Note: the PDK is modified. The flow below ran on IHP SG13G2 with a modified .lib file, in which the cells' delays, pin capacitances and power were randomly rescaled. The results are therefore not those of the original IHP SG13G2. The other PDK files (.lef, .gds, wire RC) are unchanged.

## config.mk

```make
export PLATFORM = ihp-sg13g2
export DESIGN_NAME = ccm_bank_ctrl_flat
export DESIGN_NICKNAME = d
export VERILOG_FILES = /design/src/rtl/ccm_bank_ctrl_pkg.sv /design/src/rtl/ccm_bank_ctrl_if.sv /design/src/rtl/ccm_bank_ctrl_byte_merge.sv /design/src/rtl/ccm_bank_ctrl.sv /design/src/flat_wrapper.sv
export SDC_FILE = /design/constraint.sdc
export NUM_CORES = 1
export LEC_CHECK = 0
export ABC_CLOCK_PERIOD_IN_PS = 2020
export BUFFER_PORTS_ARGS = -buffer_cell sg13g2_buf_2
export CORE_UTILIZATION = 30
export CTS_CLUSTER_SIZE = 6
export DETAILED_ROUTE_END_ITERATION = 7
export LIB_FILES = /design/modified/sg13g2_stdcell_typ_1p20V_25C.lib
export SLEW_MARGIN = 20
export SYNTH_ARGS = -nofsm -noshare
export SYNTH_HDL_FRONTEND = slang
export SYNTH_SLANG_ARGS = --single-unit
```

## constraint.sdc

```tcl
create_clock -name clk -period 2.02 [get_ports clk]
set_input_delay 0.101 -clock clk [delete_from_list [all_inputs] [get_ports clk]]
set_output_delay 0.101 -clock clk [all_outputs]
set_load 0.02 [all_outputs]
```

## src/rtl/ccm_bank_ctrl_pkg.sv

```systemverilog
// Shared defaults and elaboration helpers for the CCM bank controller.
package ccm_pkg;

  localparam int unsigned CCM_ADDR_WIDTH = 11;
  localparam int unsigned CCM_DATA_WIDTH = 32;
  localparam int unsigned CCM_DEPTH      = 2048;
  localparam int unsigned CCM_RD_PIPE    = 0;

  // Read-return stage selection, named for readability at the top level.
  typedef enum int unsigned {
    CCM_RD_COMB = 0,
    CCM_RD_REG  = 1
  } ccm_rd_mode_e;

  function automatic int unsigned ccm_be_width(input int unsigned data_width);
    return data_width / 8;
  endfunction

  function automatic bit ccm_cfg_ok(input int unsigned addr_width,
                                    input int unsigned data_width,
                                    input int unsigned depth);
    return (data_width != 0) && ((data_width % 8) == 0) && (depth != 0) &&
           (64'(depth) <= (64'd1 << addr_width));
  endfunction

endpackage

```

## src/rtl/ccm_bank_ctrl_if.sv

```systemverilog
// Core-side load/store port of the CCM bank controller.
interface ccm_bank_ctrl_if
  import ccm_pkg::*;
#(
  parameter int unsigned ADDR_WIDTH = CCM_ADDR_WIDTH,
  parameter int unsigned DATA_WIDTH = CCM_DATA_WIDTH
);

  localparam int unsigned BE_WIDTH = ccm_be_width(DATA_WIDTH);

  logic                  cntlr_rd;
  logic [ADDR_WIDTH-1:0] cntlr_raddr;
  logic [DATA_WIDTH-1:0] cntlr_rd_data;
  logic                  cntlr_rd_valid;
  logic                  cntlr_rd_err;
  logic                  cntlr_wr;
  logic [ADDR_WIDTH-1:0] cntlr_waddr;
  logic [DATA_WIDTH-1:0] cntlr_wr_data;
  logic [BE_WIDTH-1:0]   cntlr_wr_be;
  logic                  cntlr_wr_err;

  modport master (
    output cntlr_rd, cntlr_raddr, cntlr_wr, cntlr_waddr, cntlr_wr_data, cntlr_wr_be,
    input  cntlr_rd_data, cntlr_rd_valid, cntlr_rd_err, cntlr_wr_err
  );

  modport slave (
    input  cntlr_rd, cntlr_raddr, cntlr_wr, cntlr_waddr, cntlr_wr_data, cntlr_wr_be,
    output cntlr_rd_data, cntlr_rd_valid, cntlr_rd_err, cntlr_wr_err
  );

endinterface

```

## src/rtl/ccm_bank_ctrl_byte_merge.sv

```systemverilog
// Byte-lane merge: each lane takes the new word where its mask bit is set.
module ccm_byte_merge #(
  parameter  int unsigned BE_WIDTH = 4,
  localparam int unsigned DW       = BE_WIDTH * 8
) (
  input  logic [DW-1:0]       old_word,
  input  logic [DW-1:0]       new_word,
  input  logic [BE_WIDTH-1:0] mask,
  output logic [DW-1:0]       merged
);

  for (genvar i = 0; i < BE_WIDTH; i++) begin : g_lane
    assign merged[8*i +: 8] = mask[i] ? new_word[8*i +: 8] : old_word[8*i +: 8];
  end

endmodule

```

## src/rtl/ccm_bank_ctrl.sv

```systemverilog
// CCM bank controller: registered byte-enable write stage, range-checked reads and
// one-cycle read-after-write forwarding in front of a two-port synchronous SRAM.
module ccm_bank_ctrl
  import ccm_pkg::*;
#(
  parameter  int unsigned ADDR_WIDTH = CCM_ADDR_WIDTH,
  parameter  int unsigned DATA_WIDTH = CCM_DATA_WIDTH,
  parameter  int unsigned DEPTH      = CCM_DEPTH,
  parameter  int unsigned RD_PIPE    = CCM_RD_PIPE,
  localparam int unsigned BE_WIDTH   = ccm_be_width(DATA_WIDTH)
) (
  input  logic                  clk,
  input  logic                  rst_n,
  ccm_bank_ctrl_if.slave        cntlr,
  output logic                  mem_rd,
  output logic [ADDR_WIDTH-1:0] mem_rd_addr,
  input  logic [DATA_WIDTH-1:0] mem_rd_data,
  output logic                  mem_wr,
  output logic [ADDR_WIDTH-1:0] mem_wr_addr,
  output logic [DATA_WIDTH-1:0] mem_wr_data,
  output logic [BE_WIDTH-1:0]   mem_wr_be
);

  if (!ccm_cfg_ok(ADDR_WIDTH, DATA_WIDTH, DEPTH)) begin : g_cfg_err
    $error("ccm_bank_ctrl: DATA_WIDTH must be a multiple of 8 and DEPTH <= 2**ADDR_WIDTH");
  end

  // A fully mapped address space makes every address legal; the compare folds away.
  localparam bit                  FULL_MAP  = (64'(DEPTH) == (64'd1 << ADDR_WIDTH));
  localparam logic [ADDR_WIDTH:0] DEPTH_LIM = (ADDR_WIDTH+1)'(DEPTH);

  logic rd_in_range;
  logic wr_in_range;
  logic fwd_hit;

  logic                  wr_vld_q,  wr_vld_d;
  logic                  wr_err_q,  wr_err_d;
  logic [ADDR_WIDTH-1:0] wr_addr_q, wr_addr_d;
  logic [DATA_WIDTH-1:0] wr_data_q, wr_data_d;
  logic [BE_WIDTH-1:0]   wr_be_q,   wr_be_d;

  logic [DATA_WIDTH-1:0] fwd_data_q, fwd_data_d;
  logic [BE_WIDTH-1:0]   fwd_be_q,   fwd_be_d;

  logic                  rd_vld_q, rd_vld_d;
  logic                  rd_err_q, rd_err_d;

  logic [DATA_WIDTH-1:0] merged;
  logic [DATA_WIDTH-1:0] rd_word;

  assign rd_in_range = FULL_MAP || ({1'b0, cntlr.cntlr_raddr} < DEPTH_LIM);
  assign wr_in_range = FULL_MAP || ({1'b0, cntlr.cntlr_waddr} < DEPTH_LIM);

  // The write stage only ever holds in-range writes, so a hit implies an in-range read.
  // A same-cycle cntlr write is not yet on the stage, which gives read-before-write.
  assign fwd_hit = cntlr.cntlr_rd && wr_vld_q && (wr_addr_q == cntlr.cntlr_raddr);

  always_comb begin
    wr_vld_d  = cntlr.cntlr_wr && wr_in_range;
    wr_err_d  = cntlr.cntlr_wr && !wr_in_range;
    wr_addr_d = wr_addr_q;
    wr_data_d = wr_data_q;
    wr_be_d   = wr_be_q;
    if (wr_vld_d) begin
      wr_addr_d = cntlr.cntlr_waddr;
      wr_data_d = cntlr.cntlr_wr_data;
      wr_be_d   = cntlr.cntlr_wr_be;
    end
  end

  always_comb begin
    fwd_data_d = fwd_data_q;
    fwd_be_d   = fwd_be_q;
    if (cntlr.cntlr_rd) begin
      if (fwd_hit) begin
        fwd_data_d = wr_data_q;
        fwd_be_d   = wr_be_q;
      end else begin
        fwd_be_d   = '0;
      end
    end
  end

  always_comb begin
    rd_vld_d = cntlr.cntlr_rd;
    rd_err_d = cntlr.cntlr_rd && !rd_in_range;
  end

  always_ff @(posedge clk or negedge rst_n) begin
    if (!rst_n) begin
      wr_vld_q   <= 1'b0;
      wr_err_q   <= 1'b0;
      wr_addr_q  <= '0;
      wr_data_q  <= '0;
      wr_be_q    <= '0;
      fwd_data_q <= '0;
      fwd_be_q   <= '0;
      rd_vld_q   <= 1'b0;
      rd_err_q   <= 1'b0;
    end else begin
      wr_vld_q   <= wr_vld_d;
      wr_err_q   <= wr_err_d;
      wr_addr_q  <= wr_addr_d;
      wr_data_q  <= wr_data_d;
      wr_be_q    <= wr_be_d;
      fwd_data_q <= fwd_data_d;
      fwd_be_q   <= fwd_be_d;
      rd_vld_q   <= rd_vld_d;
      rd_err_q   <= rd_err_d;
    end
  end

  ccm_byte_merge #(
    .BE_WIDTH (BE_WIDTH)
  ) u_merge (
    .old_word (mem_rd_data),
    .new_word (fwd_data_q),
    .mask     (fwd_be_q),
    .merged   (merged)
  );

  assign rd_word = rd_err_q ? '0 : merged;

  if (RD_PIPE != CCM_RD_COMB) begin : g_rd_reg
    logic                  out_vld_q,  out_vld_d;
    logic                  out_err_q,  out_err_d;
    logic [DATA_WIDTH-1:0] out_data_q, out_data_d;

    // Data is loaded only on a returning read and held in between.
    always_comb begin
      out_vld_d  = rd_vld_q;
      out_err_d  = rd_err_q;
      out_data_d = out_data_q;
      if (rd_vld_q) begin
        out_data_d = rd_word;
      end
    end

    always_ff @(posedge clk or negedge rst_n) begin
      if (!rst_n) begin
        out_vld_q  <= 1'b0;
        out_err_q  <= 1'b0;
        out_data_q <= '0;
      end else begin
        out_vld_q  <= out_vld_d;
        out_err_q  <= out_err_d;
        out_data_q <= out_data_d;
      end
    end

    assign cntlr.cntlr_rd_valid = out_vld_q;
    assign cntlr.cntlr_rd_err   = out_err_q;
    assign cntlr.cntlr_rd_data  = out_data_q;
  end else begin : g_rd_comb
    assign cntlr.cntlr_rd_valid = rd_vld_q;
    assign cntlr.cntlr_rd_err   = rd_err_q;
    assign cntlr.cntlr_rd_data  = rd_vld_q ? rd_word : '0;
  end

  assign cntlr.cntlr_wr_err = wr_err_q;

  assign mem_rd      = cntlr.cntlr_rd && rd_in_range;
  assign mem_rd_addr = cntlr.cntlr_raddr;
  assign mem_wr      = wr_vld_q;
  assign mem_wr_addr = wr_addr_q;
  assign mem_wr_data = wr_data_q;
  assign mem_wr_be   = wr_be_q;

endmodule

```

## src/flat_wrapper.sv

```systemverilog
// flat-port wrapper written by rule: the top's interface ports become plain ports
module ccm_bank_ctrl_flat import ccm_pkg::*;
#(
  parameter  int unsigned ADDR_WIDTH = CCM_ADDR_WIDTH,
  parameter  int unsigned DATA_WIDTH = CCM_DATA_WIDTH,
  parameter  int unsigned DEPTH      = CCM_DEPTH,
  parameter  int unsigned RD_PIPE    = CCM_RD_PIPE,
  localparam int unsigned BE_WIDTH   = ccm_be_width(DATA_WIDTH)
)
  (clk, rst_n, mem_rd, mem_rd_addr, mem_rd_data, mem_wr, mem_wr_addr, mem_wr_data, mem_wr_be, cntlr_cntlr_rd, cntlr_cntlr_raddr, cntlr_cntlr_wr, cntlr_cntlr_waddr, cntlr_cntlr_wr_data, cntlr_cntlr_wr_be, cntlr_cntlr_rd_data, cntlr_cntlr_rd_valid, cntlr_cntlr_rd_err, cntlr_cntlr_wr_err);
  ccm_bank_ctrl_if #(.ADDR_WIDTH(ADDR_WIDTH), .DATA_WIDTH(DATA_WIDTH)) cntlr_i ();
  input  logic clk;
  input  logic rst_n;
  output logic mem_rd;
  output logic [ADDR_WIDTH-1:0] mem_rd_addr;
  input  logic [DATA_WIDTH-1:0] mem_rd_data;
  output logic mem_wr;
  output logic [ADDR_WIDTH-1:0] mem_wr_addr;
  output logic [DATA_WIDTH-1:0] mem_wr_data;
  output logic [BE_WIDTH-1:0] mem_wr_be;
  input wire logic [$bits(cntlr_i.cntlr_rd)-1:0] cntlr_cntlr_rd;
  input wire logic [$bits(cntlr_i.cntlr_raddr)-1:0] cntlr_cntlr_raddr;
  input wire logic [$bits(cntlr_i.cntlr_wr)-1:0] cntlr_cntlr_wr;
  input wire logic [$bits(cntlr_i.cntlr_waddr)-1:0] cntlr_cntlr_waddr;
  input wire logic [$bits(cntlr_i.cntlr_wr_data)-1:0] cntlr_cntlr_wr_data;
  input wire logic [$bits(cntlr_i.cntlr_wr_be)-1:0] cntlr_cntlr_wr_be;
  output wire logic [$bits(cntlr_i.cntlr_rd_data)-1:0] cntlr_cntlr_rd_data;
  output wire logic [$bits(cntlr_i.cntlr_rd_valid)-1:0] cntlr_cntlr_rd_valid;
  output wire logic [$bits(cntlr_i.cntlr_rd_err)-1:0] cntlr_cntlr_rd_err;
  output wire logic [$bits(cntlr_i.cntlr_wr_err)-1:0] cntlr_cntlr_wr_err;
  assign cntlr_i.cntlr_rd = cntlr_cntlr_rd;
  assign cntlr_i.cntlr_raddr = cntlr_cntlr_raddr;
  assign cntlr_i.cntlr_wr = cntlr_cntlr_wr;
  assign cntlr_i.cntlr_waddr = cntlr_cntlr_waddr;
  assign cntlr_i.cntlr_wr_data = cntlr_cntlr_wr_data;
  assign cntlr_i.cntlr_wr_be = cntlr_cntlr_wr_be;
  assign cntlr_cntlr_rd_data = cntlr_i.cntlr_rd_data;
  assign cntlr_cntlr_rd_valid = cntlr_i.cntlr_rd_valid;
  assign cntlr_cntlr_rd_err = cntlr_i.cntlr_rd_err;
  assign cntlr_cntlr_wr_err = cntlr_i.cntlr_wr_err;
  ccm_bank_ctrl #(.ADDR_WIDTH(ADDR_WIDTH), .DATA_WIDTH(DATA_WIDTH), .DEPTH(DEPTH), .RD_PIPE(RD_PIPE)) u_core (.clk(clk), .rst_n(rst_n), .cntlr(cntlr_i), .mem_rd(mem_rd), .mem_rd_addr(mem_rd_addr), .mem_rd_data(mem_rd_data), .mem_wr(mem_wr), .mem_wr_addr(mem_wr_addr), .mem_wr_data(mem_wr_data), .mem_wr_be(mem_wr_be));
endmodule
```

## ihp-sg13g2_excerpts/config.mk

```make
# Some lines of ihp-sg13g2/config.mk
# The design's config.mk overrides what is set with ?=.
export DONT_USE_CELLS += \
sg13g2_lgcp_1 \
sg13g2_sighold \
sg13g2_slgcp_1 \
sg13g2_dfrbp_2
export IO_PLACER_V ?= Metal2
export IO_PLACER_H ?= Metal3
export MIN_ROUTING_LAYER    ?= Metal2
export MAX_ROUTING_LAYER    ?= Metal5
```

## ihp-sg13g2_excerpts/tech.lef

```lef
# Some lines of ihp-sg13g2/lef/sg13g2_tech.lef
LAYER Metal2
  TYPE ROUTING ;
  DIRECTION VERTICAL ;
  PITCH 0.48 ;
  WIDTH 0.20 ;
END Metal2
LAYER Metal3
  TYPE ROUTING ;
  DIRECTION HORIZONTAL ;
  PITCH 0.42 ;
  WIDTH 0.20 ;
END Metal3
LAYER Metal4
  TYPE ROUTING ;
  DIRECTION VERTICAL ;
  PITCH 0.48 ;
  WIDTH 0.20 ;
END Metal4
LAYER Metal5
  TYPE ROUTING ;
  DIRECTION HORIZONTAL ;
  PITCH 0.42 ;
  WIDTH 0.20 ;
END Metal5
# Some lines of ihp-sg13g2/lef/sg13g2_stdcell.lef
SITE CoreSite
  CLASS CORE ;
  SIZE 0.48 BY 3.78 ;
END CoreSite
```

## ihp-sg13g2_excerpts/setRC.tcl

```tcl
# Some lines of ihp-sg13g2/setRC.tcl
# kohm/um and pF/um, for estimates until the routed wires are extracted.
set_layer_rc -layer Metal2 -resistance 2.53519E-03 -capacitance 1.69121E-04
set_layer_rc -layer Metal3 -resistance 1.54329E-03 -capacitance 1.82832E-04
set_layer_rc -layer Metal4 -resistance 6.31424E-04 -capacitance 1.66454E-04
set_layer_rc -layer Metal5 -resistance 6.84051E-04 -capacitance 8.57431E-05
set_wire_rc -signal -resistance 2.07259E-03 -capacitance 1.73072E-04
set_wire_rc -clock -resistance 2.48603E-03 -capacitance 1.44812E-04
```

## ihp-sg13g2_excerpts/modified/cells.lib

```liberty
/* modified .lib (not the original values) */
/* Excerpt of the modified library that the flow read. It holds, for a selection of cell families,
   the type with the most total area after synthesis (run 1). Some cells of the worst setup path
   after synthesis (run 1) are included. Delay tables are given for some arcs of that path, cut to
   the rows and columns near its slews and loads. Of an arc's conditions, only those that set its
   delay on the path are kept. Further tables are examples, with their first few index points only.
   Other cells, attributes and tables are omitted. */
/* /design/modified/sg13g2_stdcell_typ_1p20V_25C.lib (modified) */
library (sg13g2_stdcell_typ_1p20V_25C) {
  delay_model : table_lookup;
  capacitive_load_unit (1,pf);
  leakage_power_unit : "1pW";
  time_unit : "1ns";
  voltage_unit : "1V";
  input_threshold_pct_fall : 50;
  input_threshold_pct_rise : 50;
  nom_voltage : 1.2;
  output_threshold_pct_fall : 50;
  output_threshold_pct_rise : 50;
  slew_lower_threshold_pct_fall : 20;
  slew_lower_threshold_pct_rise : 20;
  slew_upper_threshold_pct_fall : 80;
  slew_upper_threshold_pct_rise : 80;
  power_lut_template (POWER_7x7ds1) {
    variable_1 : input_transition_time;
    variable_2 : total_output_net_capacitance;
  }
  lu_table_template (TIMING_DELAY_7x7ds1) {
    variable_1 : input_net_transition;
    variable_2 : total_output_net_capacitance;
  }
  power_lut_template (passive_POWER_7x1ds1) {
    variable_1 : input_transition_time;
  }
  cell (sg13g2_and2_1) {
    area : 9.072;
    cell_leakage_power : 66.0528;
    pin (X) {
      direction : "output";
      function : "(A*B)";
      timing () {
        related_pin : "A";
        timing_sense : positive_unate;
        timing_type : combinational;
        cell_rise (TIMING_DELAY_7x7ds1) {
          index_1 ("0.0186, 0.0966, 0.174");
          index_2 ("0.001, 0.0234");
          values ( \
            "0.0722643, 0.147239", \
            "0.107351, 0.183387", \
            "0.130376, 0.207313" \
          );
        }
      }
      internal_power () {
        related_pin : "B";
        rise_power (POWER_7x7ds1) {
          index_1 ("0.0186, 0.0966");
          index_2 ("0.001, 0.0234");
          values ( \
            "0.00659541, 0.00693511", \
            "0.00638733, 0.00669142" \
          );
        }
      }
    }
    pin (A) {
      direction : "input";
      capacitance : 0.00254256;
    }
    pin (B) {
      direction : "input";
      capacitance : 0.00253612;
    }
  }
  cell (sg13g2_buf_1) {
    area : 7.2576;
    cell_leakage_power : 51.849;
    pin (X) {
      direction : "output";
      function : "A";
    }
    pin (A) {
      direction : "input";
      capacitance : 0.00224076;
    }
  }
  cell (sg13g2_buf_4) {
    area : 14.5152;
    pin (X) {
      direction : "output";
      function : "A";
      timing () {
        related_pin : "A";
        timing_sense : positive_unate;
        timing_type : combinational;
        cell_fall (TIMING_DELAY_7x7ds1) {
          index_1 ("0.0966, 0.174");
          index_2 ("0.001, 0.0936, 0.156");
          values ( \
            "0.174729, 0.288846, 0.351094", \
            "0.217919, 0.335687, 0.397878" \
          );
        }
      }
    }
    pin (A) {
      direction : "input";
      capacitance : 0.00366513;
    }
  }
  cell (sg13g2_dfrbpq_1) {
    area : 48.9888;
    cell_leakage_power : 285.889;
    pin (Q) {
      direction : "output";
      function : "IQ";
      timing () {
        related_pin : "CLK";
        timing_sense : non_unate;
        timing_type : rising_edge;
        cell_fall (TIMING_DELAY_7x7ds1) {
          index_1 ("0.0186, 0.0966");
          index_2 ("0.0234, 0.039");
          values ( \
            "0.353409, 0.411905", \
            "0.417182, 0.475909" \
          );
        }
      }
    }
    pin (CLK) {
      direction : "input";
      capacitance : 0.00229883;
      internal_power () {
        rise_power (passive_POWER_7x1ds1) {
          index_1 ("0.0186, 0.0966, 0.174");
          values ( \
            "0.0101631, 0.00980766, 0.00983195" \
          );
        }
      }
    }
    pin (D) {
      direction : "input";
      capacitance : 0.00117828;
    }
    pin (RESET_B) {
      direction : "input";
      capacitance : 0.00422193;
    }
    ff (IQ,IQN) {
      clear : "RESET_B'";
      clocked_on : "CLK";
      next_state : "D";
    }
  }
  cell (sg13g2_mux2_1) {
    area : 18.144;
    cell_leakage_power : 194.608;
    pin (X) {
      direction : "output";
      function : "(!S*A0)+(S*A1)";
      timing () {
        related_pin : "A0";
        timing_sense : positive_unate;
        timing_type : combinational;
        cell_rise (TIMING_DELAY_7x7ds1) {
          index_1 ("0.0186, 0.0966, 0.174");
          index_2 ("0.001, 0.0234");
          values ( \
            "0.0785401, 0.148746", \
            "0.113845, 0.184382", \
            "0.13787, 0.209294" \
          );
        }
      }
      internal_power () {
        related_pin : "S";
        rise_power (POWER_7x7ds1) {
          index_1 ("0.0186, 0.0966, 0.174");
          index_2 ("0.001, 0.0234");
          values ( \
            "0.00807833, 0.00841706", \
            "0.00799703, 0.00831859", \
            "0.00796926, 0.00822781" \
          );
        }
      }
    }
    pin (A0) {
      direction : "input";
      capacitance : 0.00230786;
    }
    pin (A1) {
      direction : "input";
      capacitance : 0.00239423;
    }
    pin (S) {
      direction : "input";
      capacitance : 0.00419176;
    }
  }
  cell (sg13g2_nand2_1) {
    area : 7.2576;
    cell_leakage_power : 36.5605;
    pin (Y) {
      direction : "output";
      function : "!(A*B)";
    }
    pin (A) {
      direction : "input";
      capacitance : 0.00277049;
    }
    pin (B) {
      direction : "input";
      capacitance : 0.002859;
    }
  }
  cell (sg13g2_nand3_1) {
    area : 9.072;
    pin (Y) {
      direction : "output";
      function : "!(A*B*C)";
      timing () {
        related_pin : "C";
        timing_sense : negative_unate;
        timing_type : combinational;
        cell_fall (TIMING_DELAY_7x7ds1) {
          index_1 ("0.174, 0.3294, 0.6408");
          index_2 ("0.001, 0.0234, 0.039");
          values ( \
            "0.181798, 0.455333, 0.627612", \
            "0.224313, 0.537681, 0.719885", \
            "0.279787, 0.674073, 0.878021" \
          );
        }
      }
    }
    pin (A) {
      direction : "input";
      capacitance : 0.00276458;
    }
    pin (B) {
      direction : "input";
      capacitance : 0.00288911;
    }
    pin (C) {
      direction : "input";
      capacitance : 0.00286;
    }
  }
  cell (sg13g2_nor4_1) {
    area : 10.8864;
    cell_leakage_power : 81.8047;
    pin (Y) {
      direction : "output";
      function : "!(A+B+C+D)";
      timing () {
        related_pin : "A";
        timing_sense : negative_unate;
        timing_type : combinational;
        cell_rise (TIMING_DELAY_7x7ds1) {
          index_1 ("0.0186, 0.0966");
          index_2 ("0.001, 0.0234");
          values ( \
            "0.192344, 0.635119", \
            "0.234327, 0.678397" \
          );
        }
      }
    }
    pin (A) {
      direction : "input";
      capacitance : 0.0025686;
    }
    pin (B) {
      direction : "input";
      capacitance : 0.00258258;
    }
    pin (C) {
      direction : "input";
      capacitance : 0.0025562;
    }
    pin (D) {
      direction : "input";
      capacitance : 0.00243603;
    }
  }
  cell (sg13g2_o21ai_1) {
    area : 9.072;
    cell_leakage_power : 69.652;
    pin (Y) {
      direction : "output";
      function : "!((A1+A2)*B1)";
      timing () {
        related_pin : "A1";
        timing_sense : negative_unate;
        timing_type : combinational;
        cell_rise (TIMING_DELAY_7x7ds1) {
          index_1 ("0.0186, 0.0966");
          index_2 ("0.001, 0.0234");
          values ( \
            "0.0922413, 0.308605", \
            "0.131581, 0.353324" \
          );
        }
      }
    }
    pin (A1) {
      direction : "input";
      capacitance : 0.00266352;
    }
    pin (A2) {
      direction : "input";
      capacitance : 0.00263907;
    }
    pin (B1) {
      direction : "input";
      capacitance : 0.00253561;
    }
  }
  cell (sg13g2_tielo) {
    area : 7.2576;
    cell_leakage_power : 27.1886;
    pin (L_LO) {
      direction : "output";
      function : "0";
    }
  }
  cell (sg13g2_xor2_1) {
    area : 14.5152;
    cell_leakage_power : 120.131;
    pin (X) {
      direction : "output";
      function : "(A^B)";
      timing () {
        related_pin : "B";
        timing_sense : positive_unate;
        timing_type : combinational;
        when : "!A";
        cell_fall (TIMING_DELAY_7x7ds1) {
          index_1 ("0.0966, 0.174, 0.3294");
          index_2 ("0.001, 0.0234, 0.039");
          values ( \
            "0.159293, 0.247838, 0.298237", \
            "0.189475, 0.280248, 0.331251", \
            "0.232265, 0.327469, 0.378568" \
          );
        }
      }
    }
    pin (A) {
      direction : "input";
      capacitance : 0.00436641;
    }
    pin (B) {
      direction : "input";
      capacitance : 0.00390306;
    }
  }
}
```

The following results are with the modified .lib, not the original.
# Use of the excerpt's cells after synthesis (run 1)

Cells by type:

| cell            | number | area (um2) |
|---|---|---|
| dfrbpq_1        | 85     | 4,164.0 |
| mux2_1          | 111    | 2,014.0 |
| and2_1          | 32     | 290.3 |
| buf_1           | 27     | 196.0 |
| xor2_1          | 11     | 159.7 |
| nand2_1         | 5      | 36.3 |
| o21ai_1         | 4      | 36.3 |
| nor4_1          | 3      | 32.7 |
| buf_4           | 1      | 14.5 |
| nand3_1         | 1      | 9.1 |
| tielo           | 1      | 7.3 |
| other types (2) | 7      | 107.0 |
| all cells       | 288    | 7,067.1 |

# Slew, load and delay along the worst setup path after synthesis (run 1)

No wires, ideal clock.

Path type: reg2reg
Launch clock arrival: 0.0000 ns

Arcs:

| cell     | pins     | edge in and out | input transition (ns) | load (pF) | cell delay (ns) | arrival at the output (ns) |
|---|---|---|---|---|---|---|
| dfrbpq_1 | CLK to Q | rise to fall    | 0.0000                | 0.0261    | 0.3484          | 0.3484 |
| xor2_1   | B to X   | fall to fall    | 0.1466                | 0.0026    | 0.1852          | 0.5336 |
| nor4_1   | A to Y   | fall to rise    | 0.0948                | 0.0030    | 0.2726          | 0.8062 |
| nand3_1  | C to Y   | rise to fall    | 0.1971                | 0.0035    | 0.2194          | 1.0256 |
| buf_4    | A to X   | fall to fall    | 0.1512                | 0.0499    | 0.2668          | 1.2924 |
| buf_8    | A to X   | fall to fall    | 0.0974                | 0.0353    | 0.1973          | 1.4897 |
| o21ai_1  | A1 to Y  | fall to rise    | 0.0546                | 0.0012    | 0.1120          | 1.6017 |

Data arrival time: 1.6017 ns
Required time: 1.7905 ns
Slack: 0.1888 ns

The following results are with the modified .lib, not the original.
==> flow_summary.yaml, run 1 <==
pwr:
  p_int_mw: 3.91
  p_switching_uw: 775
  p_leak_nw: 423
  power.total_mw: 4.69
  power_frac_comb_pct: 11.1
  p_per_area_nw_per_um2: 431
  ir_worst_vdd_uv: 7030
  clkPwrFrac_pct: 41.8
  power.share.sequential_pct: 47.1
  p_sw_share_pct: 16.5
clock_network:
  insertion_delay_ns: 0.55
  clockBufferDepth: 2
  cts_tree: "built"
  cts.sinks: 85
  root_buffer: "buf_8"
  cts_buffers: 17
  clk_pin_slew_ns: 0.06
  ctsHtreeMaxLevel: 4
synthesis:
  synthFlopType: "dfrbpq_1"
  seq_area_frac_synth_pct: 58.9
  yosysWarnings: 1
  syn_inst: 288
  yosys.cell_types.count: 13
  synth_common_cells: "111 x mux2_1, 85 x dfrbpq_1, 32 x and2_1"
  yosys_register_bits: 85
  netlist_area_sq_um: 7070
  yosys.area.top_type_share_pct: 58.9
  synth_area_leader_cell: "dfrbpq_1"
  synth_area_per_cell_sq_um: 24.5
  yosysMostFrequentCell: "mux2_1"
  synth_area_leaders: "dfrbpq_1 59%, mux2_1 28%, and2_1 4.1%"
sta:
  rsz0062_at_grt: "yes"
  setup_viol_count_final: 0
  finalHoldViolCount: 0
  min_period_over_period_pct: 98.6
  finalMaxSlewViolations: 0
  max_freq_mhz: 502
  drv_fanout: 1
  skew_ns: 0.00286
  tns_ns: 0
  period_needed_ns: 1.99
  maxSlewHeadroom_pct: 85.2
  worst_slew_pin_slew_ns: 0.372
worst_setup_path:
  cp-end-kind: "register"
  cp_max_fo: 8
  crit_start: "u_core.mem_wr_addr[7]"
  worst_path_dominant_cell_family: "buffers and inverters"
  rr_startpoint: "u_core.mem_wr_addr[7]"
  cpMostUsedCell: "buf_2"
  arrival_ns: 2.35
  critical_path_buf_inv_count: 3
  crit_type: "reg -> reg"
  critPathSlowestCell: "dfrbpq_2"
  start_kind: "register"
  slowest_delay_ns: 0.33
  worstPathCellList: "xor2_1, nor4_2, nand3_1, buf_2, buf_8, buf_2, mux2_1"
  required_ns: 2.38
grt:
  grt_pass1_wl_mm: 26.3
  antenna_found_initial: 0
  grt_util_all_layers_pct: 6.58
  grt_max_degree: 17
  grt_pass1_vias: 3536
  overflow: 0
status:
  failed_checks: "fanout limit"
  status: "finished, violations left"
layout:
  multi_input_comb_area_sq_um: 2630
  drive_gt1_share_pct: 40.6
  fillers: 1291
  layout.cells.non_filler: 586
  syn_to_final_growth_pct: 53.9
  seq_area_sq_um: 4170
  nets: 671
  diodes: 0
  fin_util_pct: 47.0
  stdcell_area_sq_um: 10900
route:
  route.detailed.drc: 0
  vias: 3022
  drt-vias-per-instance: 5.16
  drt_iter0_drc: 82
  drt_first_pass_iters: 4
  totalWireLength_mm: 17.5
  ant_nets: 0
  wl_per_cell_um: 29.9
floorplan:
  io_pins: 189
  die_x_um: 188
  n_tap_cell: 0
  die-area_sq_um: 35500
  die_h_um: 188
  start_util_pct: 30.5
  num_rows: 40
  core_area_sq_um: 23200
place:
  dp.final_hpwl_mm: 13.5
  postPlaceCellArea_sq_um: 9020
  io_buffers: 186
  gp_congestion: 0.590
  place_inst: 500
min_path:
  hold_path.class: "in -> async"
run:
  cap_violations: 0
[stage by stage]
stage          hold WS (ns)  setup slack, ns
2_1_floorplan         0.155            0.189
3_3_place_gp          0.370           -0.171
3_5_place_dp          0.370           -0.182
4_1_cts              0.0265         0.000987
5_1_grt              0.0379           -0.178
6_report             0.0431           0.0275
[kinds of logic after synthesis]
kind of cell           after synthesis  share of synthesized area [%]
XOR/XNOR                            11                           2.26
other                                1                          0.103
AO/OA/AOI/OAI                        4                          0.513
flip-flops                          85                           58.9
multiplexers                       111                           28.5
buffers and inverters               31                           3.98
AND/OR/NAND/NOR                     45                           5.73
[power by group through the flow]
stage	combinational, mW	clock (mW)	sequential [mW]
floorplan	0.149	0	2.28
global placement	0.441	0	2.24
detailed placement	0.446	0	2.24
CTS	0.522	2.00	2.21
global route	0.557	2.07	2.22
finish	0.520	1.96	2.21
[path summary, 6_finish.rpt]
path                                     endpoint  slack, ns  cells after the start
max                         u_core.fwd_data_q[27]       0.03                      7
min                           u_core.mem_wr_be[3]       0.04                      1
max reg2reg                 u_core.fwd_data_q[27]       0.03                      7
min reg2reg                 u_core.fwd_data_q[16]       0.48                      1
max in group asynchronous  u_core.mem_wr_data[11]       1.30                      3
min in group clk               u_core.fwd_be_q[3]       0.15                      4
[timing repair]
item	in CTS	in global routing
gates resized for setup	9	6
setup buffers	1	4
endpoints found under the setup margin	59	49
hold buffers	53	0
endpoints found under the hold margin	48	0
pin swaps	1	5
[sequential cells by signal, indices dropped and copies added (netlist names)]
signal	flops
u_core.mem_wr_addr	11
u_core.mem_wr_be	4
u_core.mem_wr_data	32
u_core.fwd_data_q	32
u_core.fwd_be_q	4
u_core.cntlr.cntlr_rd_valid	1
u_core.mem_wr	1
[area by class of cell]
cell class                      count  share of cell area [%]
Clock buffer                       28                    7.81
Tie cell                            2                   0.133
Timing Repair Buffer              300                    29.6
Multi-Input combinational cell    171                    24.1
Sequential cell                    85                    38.3
[per-layer routing]
| layer | GRT usage, % | routed length (um) | up-vias |
|---|---|---|---|
| Metal1 | - | - | 1639 |
| Metal2 | 15.8 | 9420 | 1377 |
| Metal3 | 11.1 | 8040 | 6 |
| Metal4 | 0 | 30 | 0 |
| Metal5 | 0 | 0 | - |
[worst register-to-register path: stages (launching register included)]
cell and delay, ns:
dfrbpq_2 0.33, xor2_1 0.17, nor4_2 0.31, nand3_1 0.21, buf_2 0.25, buf_8 0.19
buf_2 0.18, mux2_1 0.15
[placed cells by master (no fill, tap or decap)]
master,count
tielo,2
buf_8,9
dlygate4sd3_1,53
mux2_1,111
and2_1,32
nand3_1,1
buf_1,41
nand2_1,5
o21ai_1,4
dfrbpq_2,3
buf_2,207
xor2_1,11
nand2b_1,4
nor4_2,1
buf_16,18
dfrbpq_1,82
nor4_1,2
Note: power is estimated with default switching activity, not from simulation.
==> run 2: changes to the inputs <==
--- a/config.mk
+++ b/config.mk
@@ -6,7 +6,9 @@
 export NUM_CORES = 1
 export LEC_CHECK = 0
 export ABC_CLOCK_PERIOD_IN_PS = 2020
-export BUFFER_PORTS_ARGS = -buffer_cell sg13g2_buf_2
+export BUFFER_PORTS_ARGS = -buffer_cell sg13g2_buf_1
+export CAP_MARGIN = 20
+export CORE_ASPECT_RATIO = 0.9
 export CORE_UTILIZATION = 30
 export CTS_CLUSTER_SIZE = 6
 export DETAILED_ROUTE_END_ITERATION = 7
The following results are with the modified .lib, not the original.
==> run 2 against run 1 <==
- the run still ends with fanout limit unresolved
- critical path type unchanged
- final cell count decreased by 1.2%
- cell area decreased by 3.2%
- core utilization is 1.5 points lower
- sequential cell count did not move
- largest cell class unchanged
- largest power group unchanged
- sequential share of layout area grew 1.3 points
- via count fell by 2.8%
- global-route usage shrank 0.069 points
==> flow_summary.yaml, run 2 (synthesis results as in run 1) <==
sta:
  worst_slack_ns: 0.0378
  rsz0062_at_grt: "yes"
  period_needed_ns: 1.98
  finalMaxSlewViolations: 0
  skew_ns: 0.0215
  maxSlewHeadroom_pct: 84.9
  drv_fanout: 1
  min_period_over_period_pct: 98.1
  finalHoldViolCount: 0
  max_freq_mhz: 504
  worst_slew_pin_slew_ns: 0.378
  setup_viol_count_final: 0
place:
  io_buffers: 186
  dp.final_hpwl_mm: 13.5
  gp_congestion: 0.591
  pre_cts_slack_ns: -0.0896
  place_inst: 497
clock_network:
  cts.sinks: 85
  insertion_delay_ns: 0.58
  cts_buffers: 17
  clk_pin_slew_ns: 0.06
  cts_tree: "built"
  ctsHtreeMaxLevel: 4
  root_buffer: "buf_8"
  clockBufferDepth: 2
worst_setup_path:
  arrival_ns: 2.36
  rr_startpoint: "u_core.mem_wr_addr[7]"
  required_ns: 2.40
  start_kind: "register"
  reg2reg_slack_ns: 0.04
  r2r_end: "u_core.fwd_data_q[29]"
  cp_max_fo: 8
  cp-end-kind: "register"
  crit_type: "reg -> reg"
  worst_r2r_path_depth: 6
route:
  route.detailed.drc: 0
  drt_first_pass_iters: 4
  vias: 2937
  drt-vias-per-instance: 5.07
  totalWireLength_mm: 17.0
  wl_per_cell_um: 29.4
  wl_metal3_mm: 7.78
  ant_nets: 0
  wl_metal4_um: 33
  drt_iter0_drc: 58
  metal2Wirelength_mm: 9.21
pwr:
  p_per_area_nw_per_um2: 441
  clkPwrFrac_pct: 42.3
  power.total_mw: 4.64
  power_frac_comb_pct: 10.0
  ir_worst_vdd_uv: 4230
  power.share.sequential_pct: 47.6
  p_sw_share_pct: 16.6
  p_int_mw: 3.87
  p_leak_nw: 429
  p_switching_uw: 771
layout:
  diodes: 0
  nets: 664
  layout.cells.non_filler: 579
  fin_util_pct: 45.4
  mostFrequentLayoutCell: "buf_1"
  final_cell_mix: "221 x buf_1, 111 x mux2_1, 82 x dfrbpq_1"
  drive_gt1_share_pct: 10.0
  syn_to_final_growth_pct: 49.0
  fillers: 1313
floorplan:
  io_pins: 189
  core_area_sq_um: 23200
  die_x_um: 197
  die-area_sq_um: 35500
  start_util_pct: 30.5
  num_rows: 38
  die_h_um: 181
  n_tap_cell: 0
status:
  failed_checks: "fanout limit"
  status: "finished, violations left"
grt:
  overflow: 0
  grt_pass1_vias: 3394
  antenna_found_initial: 0
  grt_util_all_layers_pct: 6.51
  grt_max_degree: 17
  grt_pass1_wl_mm: 26.0
min_path:
  hold_path.class: "in -> async"
run:
  cap_violations: 0
==> run 2: cell types whose count changed in the layout (fill, tap and decap cells not counted), sizes merged <==
cell / previous run / this run
dlygate4sd3: 53 / 49
buf: 275 / 272
==> run 2: power groups by stage <==
stage | sequential [mW] | clock, mW | combinational (mW)
final | 2.21 | 1.96 | 0.466
after CTS | 2.21 | 2.00 | 0.467
after global placement | 2.24 | 0 | 0.393
after global routing | 2.21 | 2.09 | 0.502
after floorplan | 2.28 | 0 | 0.149
after detailed placement | 2.24 | 0 | 0.399
==> run 2: metal layers <==
metal   part of all wire (%)  GRT usage, %  vias to the layer above
Metal1                     -             -                     1625
Metal2                    54          15.8                     1301
Metal3                    46          10.8                       11
Metal4                  0.19             0                        0
Metal5                     0             0                        -
==> run 2: layout make-up <==
cell class	count	area, sq um	share of cell area (%)
clock buffers	28	849	8.07
multi-input cells	171	2650	25.2
flip-flops and latches	85	4170	39.6
tie cells	2	14.5	0.138
repair buffers	293	2840	27.0
==> run 2: per-stage QoR <==
step	instance area (sq um)	setup TNS [ns]	hold slack (ns)
after floorplan	7070	0	0.155
after global placement	8700	-1.08	0.358
after detailed placement	8700	-1.74	0.361
after CTS	10400	0	0.0346
after global routing	10500	-2.58	0.0103
final	10500	0	0.0343
==> run 2: critical path: stages, from the launching register on <==
cell	delay (ns)
dfrbpq_1	0.33
xor2_1	0.17
nor4_2	0.28
nand3_1	0.34
buf_2	0.33
buf_8	0.21
mux2_1	0.14
==> run 2: repair_timing <==
item                                   4_1_cts  5_1_grt
resized for setup                            9       12
endpoints found under the hold margin       48        0
setup endpoints to repair                   53       59
setup buffers                                4        1
hold buffers                                49        0
pin swaps                                    3        2
==> run 2: worst max-delay path by stage <==
| stage | endpoint | cells past startpoint | slack [ns] | from |
|---|---|---|---|---|
| final | u_core.fwd_data_q[29] | 6 | 0.04 | u_core.mem_wr_addr[7] |
| after global routing | u_core.fwd_data_q[2] | 6 | -0.15 | u_core.mem_wr_addr[7] |
| after CTS | u_core.fwd_data_q[29] | 6 | 0.004 | u_core.mem_wr_addr[6] |
| after detailed placement | u_core.fwd_data_q[18] | 6 | -0.09 | u_core.mem_wr_addr[6] |
| after global placement | u_core.fwd_data_q[18] | 6 | -0.07 | u_core.mem_wr_addr[6] |
| after floorplan | u_core.fwd_be_q[0] | 6 | 0.19 | u_core.mem_wr_addr[6] |
==> run 3: changes to the inputs <==
--- a/config.mk
+++ b/config.mk
@@ -8,7 +8,6 @@
 export ABC_CLOCK_PERIOD_IN_PS = 2020
 export BUFFER_PORTS_ARGS = -buffer_cell sg13g2_buf_1
 export CAP_MARGIN = 20
-export CORE_ASPECT_RATIO = 0.9
 export CORE_UTILIZATION = 30
 export CTS_CLUSTER_SIZE = 6
 export DETAILED_ROUTE_END_ITERATION = 7
The following results are with the modified .lib, not the original.
==> run 3 against run 2 <==
- the run ends with fanout limit, setup timing unresolved
- power down 0.56%
- critical path depth up 1
- final cell count down 0.17%
- setup slack worse by 0.065 ns
- clock power about the same
- largest power group unchanged
- highest routed layer unchanged
==> flow_summary.yaml, run 3 (synthesis results as in run 1) <==
worst_setup_path:
  start_kind: "register"
  arrival_ns: 2.42
  required_ns: 2.39
  cp-end-kind: "register"
  cp_max_fo: 8
  crit_type: "reg -> reg"
floorplan:
  io_pins: 189
  num_rows: 40
  n_tap_cell: 0
  die_x_um: 188
  die_h_um: 188
  core_area_sq_um: 23200
  die-area_sq_um: 35500
  start_util_pct: 30.5
grt:
  grt_pass1_vias: 3280
  grt_util_all_layers_pct: 6.44
  antenna_found_initial: 0
  grt_pass1_wl_mm: 25.2
  grt_max_degree: 17
  overflow: 0
layout:
  layout.cells.non_filler: 578
  seq_area_sq_um: 4170
  drive_gt1_share_pct: 9.52
  syn_to_final_growth_pct: 48.5
  mostFrequentLayoutCell: "buf_1"
  final_cell_mix: "223 x buf_1, 111 x mux2_1, 83 x dfrbpq_1"
  nets: 663
  multi_input_comb_area_sq_um: 2650
  diodes: 0
  stdcell_area_sq_um: 10500
  fillers: 1339
place:
  postPlaceCellArea_sq_um: 8620
  place_inst: 495
  io_buffers: 186
  gp_congestion: 0.586
  dp.final_hpwl_mm: 13.2
pwr:
  p_leak_nw: 426
  ir_worst_vdd_uv: 8620
  p_per_area_nw_per_um2: 439
route:
  totalWireLength_mm: 17.1
  vias: 2930
  wl_per_cell_um: 29.6
  ant_nets: 0
  metal2Wirelength_mm: 9.45
  route.detailed.drc: 0
  drt-vias-per-instance: 5.07
  drt_iter0_drc: 120
  wl_metal3_mm: 7.57
  drt_first_pass_iters: 4
  wl_metal4_um: 70
  maxUsedRoutingLayer: "Metal4"
sta:
  worst_slew_pin_slew_ns: 0.430
  finalMaxSlewViolations: 0
  max_freq_mhz: 488
  rsz0062_at_grt: "yes"
  whs_ns: 0.105
  drv_fanout: 1
  period_needed_ns: 2.05
  min_period_over_period_pct: 101
  maxSlewHeadroom_pct: 82.8
  skew_ns: 0.00352
  tns_ns: -0.551
  worst_slack_ns: -0.0274
  finalHoldViolCount: 0
  setup_viol_count_final: 33
status:
  failed_checks: "fanout limit, setup timing"
  status: "finished, violations left"
clock_network:
  root_buffer: "buf_8"
  clk_pin_slew_ns: 0.06
  ctsHtreeMaxLevel: 4
  cts.sinks: 85
  insertion_delay_ns: 0.56
  cts_buffers: 17
  cts_tree: "built"
  clockBufferDepth: 2
run:
  cap_violations: 0
min_path:
  hold_path.class: "in -> reg"
[run 3: cell type report]
type / count / share of cell area (%)
flip-flops and latches: 85 / 39.7
repair buffers: 292 / 26.8
multi-input cells: 171 / 25.2
clock buffers: 28 / 8.09
tie cells: 2 / 0.138
[run 3: final timing paths]
check | depth (start not counted) | end | start | slack [ns]
worst max-delay path | 7 | u_core.fwd_data_q[11] | u_core.mem_wr_addr[3] | -0.03
worst min-delay path | 2 | u_core.mem_wr_be[0] | cntlr_cntlr_wr | 0.11
worst max register to register | 7 | u_core.fwd_data_q[11] | u_core.mem_wr_addr[3] | -0.03
worst min register to register | 1 | u_core.fwd_data_q[7] | u_core.fwd_data_q[7] | 0.48
max in group asynchronous | 3 | u_core.fwd_data_q[6] | rst_n | 1.13
min in group asynchronous | 2 | u_core.cntlr.cntlr_rd_valid | rst_n | 0.33
[run 3: critical path: stages (launching register included)]
cell and delay (ns):
dfrbpq_1 0.35, xor2_1 0.17, nor4_2 0.26, nand3_1 0.27
buf_2 0.29, buf_8 0.21, buf_16 0.17, mux2_1 0.14
[run 3: repair_timing]
item,in CTS,in global routing
setup endpoints to repair,52,52
pin swaps,1,5
gates resized for setup,10,15
setup buffers,3,5
endpoints found under the hold margin,47,0
hold buffers,47,0
[run 3: per-stage QoR]
stage | worst slack (ns) | total power, mW | util (%)
3_3_place_gp | -0.0473 | 2.62 | 37.2
4_1_cts | 0.0130 | 4.65 | 44.6
5_1_grt | -0.157 | 4.76 | 45.3
2_1_floorplan | 0.189 | 2.43 | -
6_report | -0.0274 | 4.61 | 45.3
3_5_place_dp | -0.139 | 2.63 | 37.2
[run 3: report_power, final]
group | internal (mW) | total (mW) | switching [mW]
sequential | 2.16 | 2.21 | 0.0456
combinational | 0.238 | 0.455 | 0.217
clock | 1.45 | 1.95 | 0.494
total | 3.85 | 4.61 | 0.756
[run 3: layer usage]
| layer | vias up | GRT usage, % |
|---|---|---|
| Metal1 | 1633 | - |
| Metal2 | 1281 | 15.7 |
| Metal3 | 16 | 10.6 |
| Metal4 | 0 | 0 |
| Metal5 | - | 0 |
